===== src/rtl/key_conditioner.sv =====
// key_conditioner: synchronises, debounces and edge-detects active-low pushbuttons.
// Optional per-key auto-repeat of press pulses when KEY_AUTOREPEAT_EN is defined.
module key_conditioner #(
    parameter int NUM_KEYS        = 4,
    parameter int DEBOUNCE_CYCLES = 500000,
    parameter int REPEAT_DELAY    = 25000000,
    parameter int REPEAT_PERIOD   = 5000000
) (
    input  logic                clock,
    input  logic                reset,
    input  logic [NUM_KEYS-1:0] key_n,
    output logic [NUM_KEYS-1:0] level,
    output logic [NUM_KEYS-1:0] press,
    output logic [NUM_KEYS-1:0] key_release
);

    localparam int               CNT_W    = $clog2(DEBOUNCE_CYCLES + 1);
    localparam logic [CNT_W-1:0] CNT_LAST = CNT_W'(DEBOUNCE_CYCLES - 1);
    localparam logic [CNT_W-1:0] CNT_ONE  = CNT_W'(1);

    if (DEBOUNCE_CYCLES < 1 || REPEAT_DELAY < 1 || REPEAT_PERIOD < 1) begin : g_param_check
        $error("key_conditioner: DEBOUNCE_CYCLES, REPEAT_DELAY and REPEAT_PERIOD must be >= 1");
    end

    for (genvar g = 0; g < NUM_KEYS; g++) begin : g_key
        logic             r_sync1;
        logic             r_sync2;
        logic             r_level;
        logic             r_press;
        logic             r_release;
        logic [CNT_W-1:0] r_cnt;
        logic             w_cur;
        logic             w_differs;
        logic             w_flip;
        logic             w_repeat;

        assign w_cur     = ~r_sync2;
        assign w_differs = (w_cur != r_level);
        assign w_flip    = w_differs && (r_cnt == CNT_LAST);

`ifdef KEY_AUTOREPEAT_EN
        localparam int RPT_MAX = (REPEAT_DELAY > REPEAT_PERIOD) ? REPEAT_DELAY : REPEAT_PERIOD;
        localparam int RPT_W   = $clog2(RPT_MAX + 1);
        localparam logic [RPT_W-1:0] RPT_DELAY_LAST  = RPT_W'(REPEAT_DELAY - 1);
        localparam logic [RPT_W-1:0] RPT_PERIOD_LAST = RPT_W'(REPEAT_PERIOD - 1);
        localparam logic [RPT_W-1:0] RPT_ONE         = RPT_W'(1);

        logic [RPT_W-1:0] r_rpt_cnt;
        logic             r_rpt_armed;

        // A release flip wins over a repeat so press and release never coincide.
        assign w_repeat = r_level && !w_flip &&
                          (r_rpt_cnt == (r_rpt_armed ? RPT_PERIOD_LAST : RPT_DELAY_LAST));

        always_ff @(posedge clock or negedge reset) begin
            if (!reset) begin
                r_rpt_cnt   <= '0;
                r_rpt_armed <= 1'b0;
            end else if (!r_level || w_flip) begin
                r_rpt_cnt   <= '0;
                r_rpt_armed <= 1'b0;
            end else if (w_repeat) begin
                r_rpt_cnt   <= '0;
                r_rpt_armed <= 1'b1;
            end else begin
                r_rpt_cnt   <= r_rpt_cnt + RPT_ONE;
            end
        end
`else
        assign w_repeat = 1'b0;
`endif

        always_ff @(posedge clock or negedge reset) begin
            if (!reset) begin
                // NOTE: synchroniser resets to 1 (released) so leaving reset never looks like a press.
                r_sync1   <= 1'b1;
                r_sync2   <= 1'b1;
                r_level   <= 1'b0;
                r_press   <= 1'b0;
                r_release <= 1'b0;
                r_cnt     <= '0;
            end else begin
                // NOTE: non-blocking, so r_sync2 takes the old r_sync1 and the two stages stay distinct.
                r_sync1   <= key_n[g];
                r_sync2   <= r_sync1;
                r_press   <= (w_flip && w_cur) || w_repeat;
                r_release <= w_flip && !w_cur;
                if (w_flip) begin
                    r_level <= w_cur;
                    r_cnt   <= '0;
                end else if (w_differs) begin
                    r_cnt   <= r_cnt + CNT_ONE;
                end else begin
                    r_cnt   <= '0;
                end
            end
        end

        assign level[g]       = r_level;
        assign press[g]       = r_press;
        assign key_release[g] = r_release;
    end

endmodule


===== config.mk =====
export PLATFORM = ihp-sg13g2
export DESIGN_NAME = key_conditioner
export DESIGN_NICKNAME = d
export VERILOG_FILES = /design/src/rtl/key_conditioner.sv
export SDC_FILE = /design/constraint.sdc
export NUM_CORES = 1
export LEC_CHECK = 0
export ABC_AREA = 1
export BUFFER_PORTS_ARGS = -buffer_cell sg13g2_buf_4
export CAP_MARGIN = 20
export CORE_UTILIZATION = 55
export DETAILED_ROUTE_END_ITERATION = 10
export GPL_TIMING_DRIVEN = 0
export MAX_ROUTING_LAYER = Metal4
export PLACE_DENSITY = 0.73
export SYNTH_ARGS = -nofsm -noshare
export SYNTH_HDL_FRONTEND = slang
export SYNTH_SLANG_ARGS = --single-unit

===== constraint.sdc =====
create_clock -name clock -period 3.7 [get_ports clock]
set_clock_uncertainty 0.1 [all_clocks]
set_input_delay 0.555 -clock clock [delete_from_list [all_inputs] [get_ports clock]]
set_output_delay 0.555 -clock clock [all_outputs]
set_load 0.01 [all_outputs]

# [Word-level counts from Yosys, hierarchy flattened]
# Index checks and enable logic that the tools add are counted.
[classes] add_sub_neg=4 n_eq_ne=8 n_mux=8 bitwise_logic=4 n_reduce_logical=12
[ops] operator="two-way mux 19 bit" n=8
[ops] operator="adder 19 x 1 -> 19 bit, second input constant" n=4
[ops] operator="equality test 19 bit, second input constant" n=4
[ops] operator="logical AND 1 bit" n=12
[ops] operator="inequality test 1 bit" n=4
[ops] operator="inverter 1 bit" n=4
[totals] regBits=96 inputBits=6 out_inout_bits=12 wordCells=60

# [Logic depth before layout (Yosys ltp)]
[logic_depth] depth_word=4 ltp_mapped=15 ltp_nobuf=15

# [Worst setup path before layout]
# No wires, ideal clock.
[synth_path] path_type="reg-to-reg" start="register g_key[2].r_cnt[2]" end="register g_key[2].r_cnt[18]" setup_ns=0.119 t_arrival_ns=1.456 required_ns=3.481 slack_ns=2.025 path_stages_with_launch=12 path_buffers=0 synth_period_minus_slack_ns=1.675 path_cell_list="dfrbpq_1 > inv_8 > nor3_2 > nand4_1 > nor3_2 > nand3_1 > nor3_2 > nand3_1 > nor3_2 > nand2_2 > nand2b_2 > nor2b_2"
[synth_via] elab_chain_cells=3 word_cells_on_any_way=5 cone_classes="add/sub (1); eq/ne (1); mux (2); reduce/logical (1)"
[synth_rtl] element="from (decl)" line="31" rtl="logic [CNT_W-1:0] r_cnt;"
[synth_rtl] element="from (signal assigned)" line="92" rtl="r_cnt <= r_cnt + CNT_ONE;"
[synth_rtl] element="adder 19 x 1 -> 19 bit or equality test 19 bit (tied branches)" line="92, 39"
[synth_rtl] element="two-way mux 19 bit or logical AND 1 bit (tied branches)" line="91, 39"
[synth_rtl] element="two-way mux 19 bit *" line="88" rtl="if (w_flip) begin"
# Mark *: on every way between the ends. The rest lies on a longest branch, timed or not.
# A chain may end at the register's enable or synchronous reset.

# [Worst setup path after layout]
# Ends and elaborated chain as after synthesis.

==> impl_metrics.toml <==
[power]
power_density_nw_per_um2 = 238
comb_power_share_pct = 2.1
p_leak_uw = 0.351
p_clk_share_pct = 28.0
p_int_uw = 1750
switching_share_pct = 13.6
seqPwrFrac_pct = 70.0
p_switching_uw = 275
ir_worst_vdd_uv = 2430

[floorplan]
start_util_pct = 57.6
row_count = 30
core_sq_um = 13400
io_pins = 18
die_y_microns = 153
die_w_microns = 153
tap_cells = 0
dieArea_sq_um = 23600

[clock_tree]
tritoncts = "built"
clock_latency_ps = 340
cts.sinks = 96
hold_buffers = 0
cts_max_level = 4
clk_pin_slew_ps = 40
cts-buffers-inserted = 17
cts_setup_buffers = 0
cts_buffer_depth = 2
clock-root-buffer = "buf_4"
cts_resized = 0

[final_layout]
n_antenna_cell = 0
register_area_sq_um = 4700
final_nets = 528
fill_cells = 647
layout.cells.non_filler = 520
area_delta_synth_final_pct = 10.4
post-route-util_pct = 63.7
drive_above_1_share_pct = 11.9
multiInputGateArea_sq_um = 2460

[sta]
fin_crit_sh_pct = 52.2
tightest_slew_ps = 231
period_minus_slack_ps = 1930
timing.setup.tns_ps = 0
final_max_slew_viol_count = 0
fanout_violations = 1
max_freq_mhz = 517
setup-violations-final = 0
rsz0062_at_grt = "no"
hold_viol = 0
slew_headroom_pct = 90.8

[placement]
gp_congestion = 0.608
dp.cells = 503
numPortBuffers = 17
hpwlAfterDp_microns = 8080

[route]
num_vias = 3055
vias_per_cell = 5.88
ant_nets = 0
drtIter0Drc = 168
wl_per_cell_microns = 20.3
routed_wl_microns = 10600
first_pass_iters = 4
drc = 0

[yosys]
syn_area_per_cell_sq_um = 16.7
synth_top_area_cell = "dfrbpq_1"
synthDistinctLibCells = 24
synth_fp_nets = 469
synth_ff_type = "dfrbpq_1"
yosys.cell_count.top_type = "dfrbpq_1"
synth_seq_area_share_pct = 60.9
synth_cells = 463
syn_area_sq_um = 7720
synthTopCellsByCount = "96 x dfrbpq_1, 92 x nor2_1, 77 x inv_1"
ys_ff_latch = 96
netlist_top_cells_area = "dfrbpq_1 61%, nor2_1 8.7%, nor3_1 7.8%"
synth_top_area_share_pct = 60.9
yosysWarnings = 1

[run_status]
violations = "fanout limit"
status = "complete, but fails checks"

[global_routing]
first_global_vias = 3142
overflow = 0
antenna_found_initial = 0
track_usage_pct = 9.22
grt_pass1_wl_microns = 18100
grt_max_degree = 17

[setup_path]
end_kind = "flop"
crit_type = "reg2reg"
path_max_fanout = 5
worstPathArrival_ps = 2060
required_ps = 3820
cp-start-kind = "flop"

[flow_run]
max_cap_viol_count = 0

[hold_path]
hp-class = "reg2reg"
-- cell usage in the layout (no fill, tap or decap), types with 10 or more instances in the layout --
cell and instances:
dfrbpq_1 96, nor2_1 92, inv_1 77, nor3_1 66, buf_1 39, nand2_1 27
buf_4 18, nand3_1 16, buf_8 16, nor3_2 10
-- area by class of cell --
type	count	area share (%)
Timing Repair Buffer	40	4.85
Multi-Input combinational cell	273	28.9
Clock buffer	17	4.60
Buffer	16	1.36
Sequential cell	96	55.2
Inverter	78	5.13
-- state kept, by name, indices dropped and copies added, names as in the netlist --
name / cells
g_key.r_cnt: 76
g_key.r_level: 4
g_key.r_press: 4
g_key.r_release: 4
g_key.r_sync1: 4
g_key.r_sync2: 4
-- critical path: stages (launching register included) --
cell and delay (ps):
dfrbpq_1 240, inv_8 40, nor3_2 160, nand4_1 200, nor3_2 170, nand3_1 190
nor3_2 160, nand3_1 170, nor3_2 170, nand2_2 90, nand2b_2 40, nor2b_2 90
-- metal layers --
layer | wire, microns | vias up | global-route usage, %
Metal1 | - | 1661 | -
Metal3 | 4500 | 42 | 9.81
Metal2 | 5920 | 1352 | 17.6
Metal4 | 157 | 0 | 0.0774
Metal5 | 0 | - | -
-- power by group through the flow --
stage | Combinational [uW] | Clock (uW) | Sequential (uW)
5_1_grt | 47.1 | 618 | 1420
4_1_cts | 42.4 | 578 | 1420
2_1_floorplan | 15.6 | 0 | 1430
3_5_place_dp | 42.0 | 0 | 1430
3_3_place_gp | 34.9 | 0 | 1430
6_report | 41.6 | 567 | 1420
-- per-stage QoR --
step                setup WS [ps]  area [sq um]  power, uW  hold WS [ps]
floorplan                    2020          7720       1450          83.6
global placement             1850          7970       1470          85.1
detailed placement           1770          8130       1480          84.2
CTS                          1760          8520       2040          92.4
global route                 1530          8520       2080          93.4
finish                       1770          8520       2030          94.8
-- path summary, 6_finish.rpt --
| kind | depth (start not counted) | slack, ps | to | from |
|---|---|---|---|---|
| max | 11 | 1770 | g_key[2].r_cnt[18]$_DFF_PN0_ | g_key[2].r_cnt[2]$_DFF_PN0_ |
| min | 0 | 90 | g_key[3].r_sync2$_DFF_PN1_ | g_key[3].r_sync1$_DFF_PN1_ |
| max reg2reg | 11 | 1770 | g_key[2].r_cnt[18]$_DFF_PN0_ | g_key[2].r_cnt[2]$_DFF_PN0_ |
| min reg2reg | 0 | 90 | g_key[3].r_sync2$_DFF_PN1_ | g_key[3].r_sync1$_DFF_PN1_ |
| max in group asynchronous | 4 | 2570 | g_key[2].r_cnt[12]$_DFF_PN0_ | reset |
| min in group asynchronous | 3 | 590 | g_key[0].r_cnt[12]$_DFF_PN0_ | reset |
-- kinds of logic (layout without fill, tap and decap cells) --
| logic type | Yosys count | after routing | share of synthesized area, % |
|---|---|---|---|
| buf+inv | 94 | 151 | 7.17 |
| flops | 96 | 96 | 60.9 |
| simple gates | 258 | 258 | 29.7 |
| compound gates | 9 | 9 | 1.10 |
| xor+xnor | 6 | 6 | 1.13 |
Note: power is estimated with default switching activity, not from simulation.
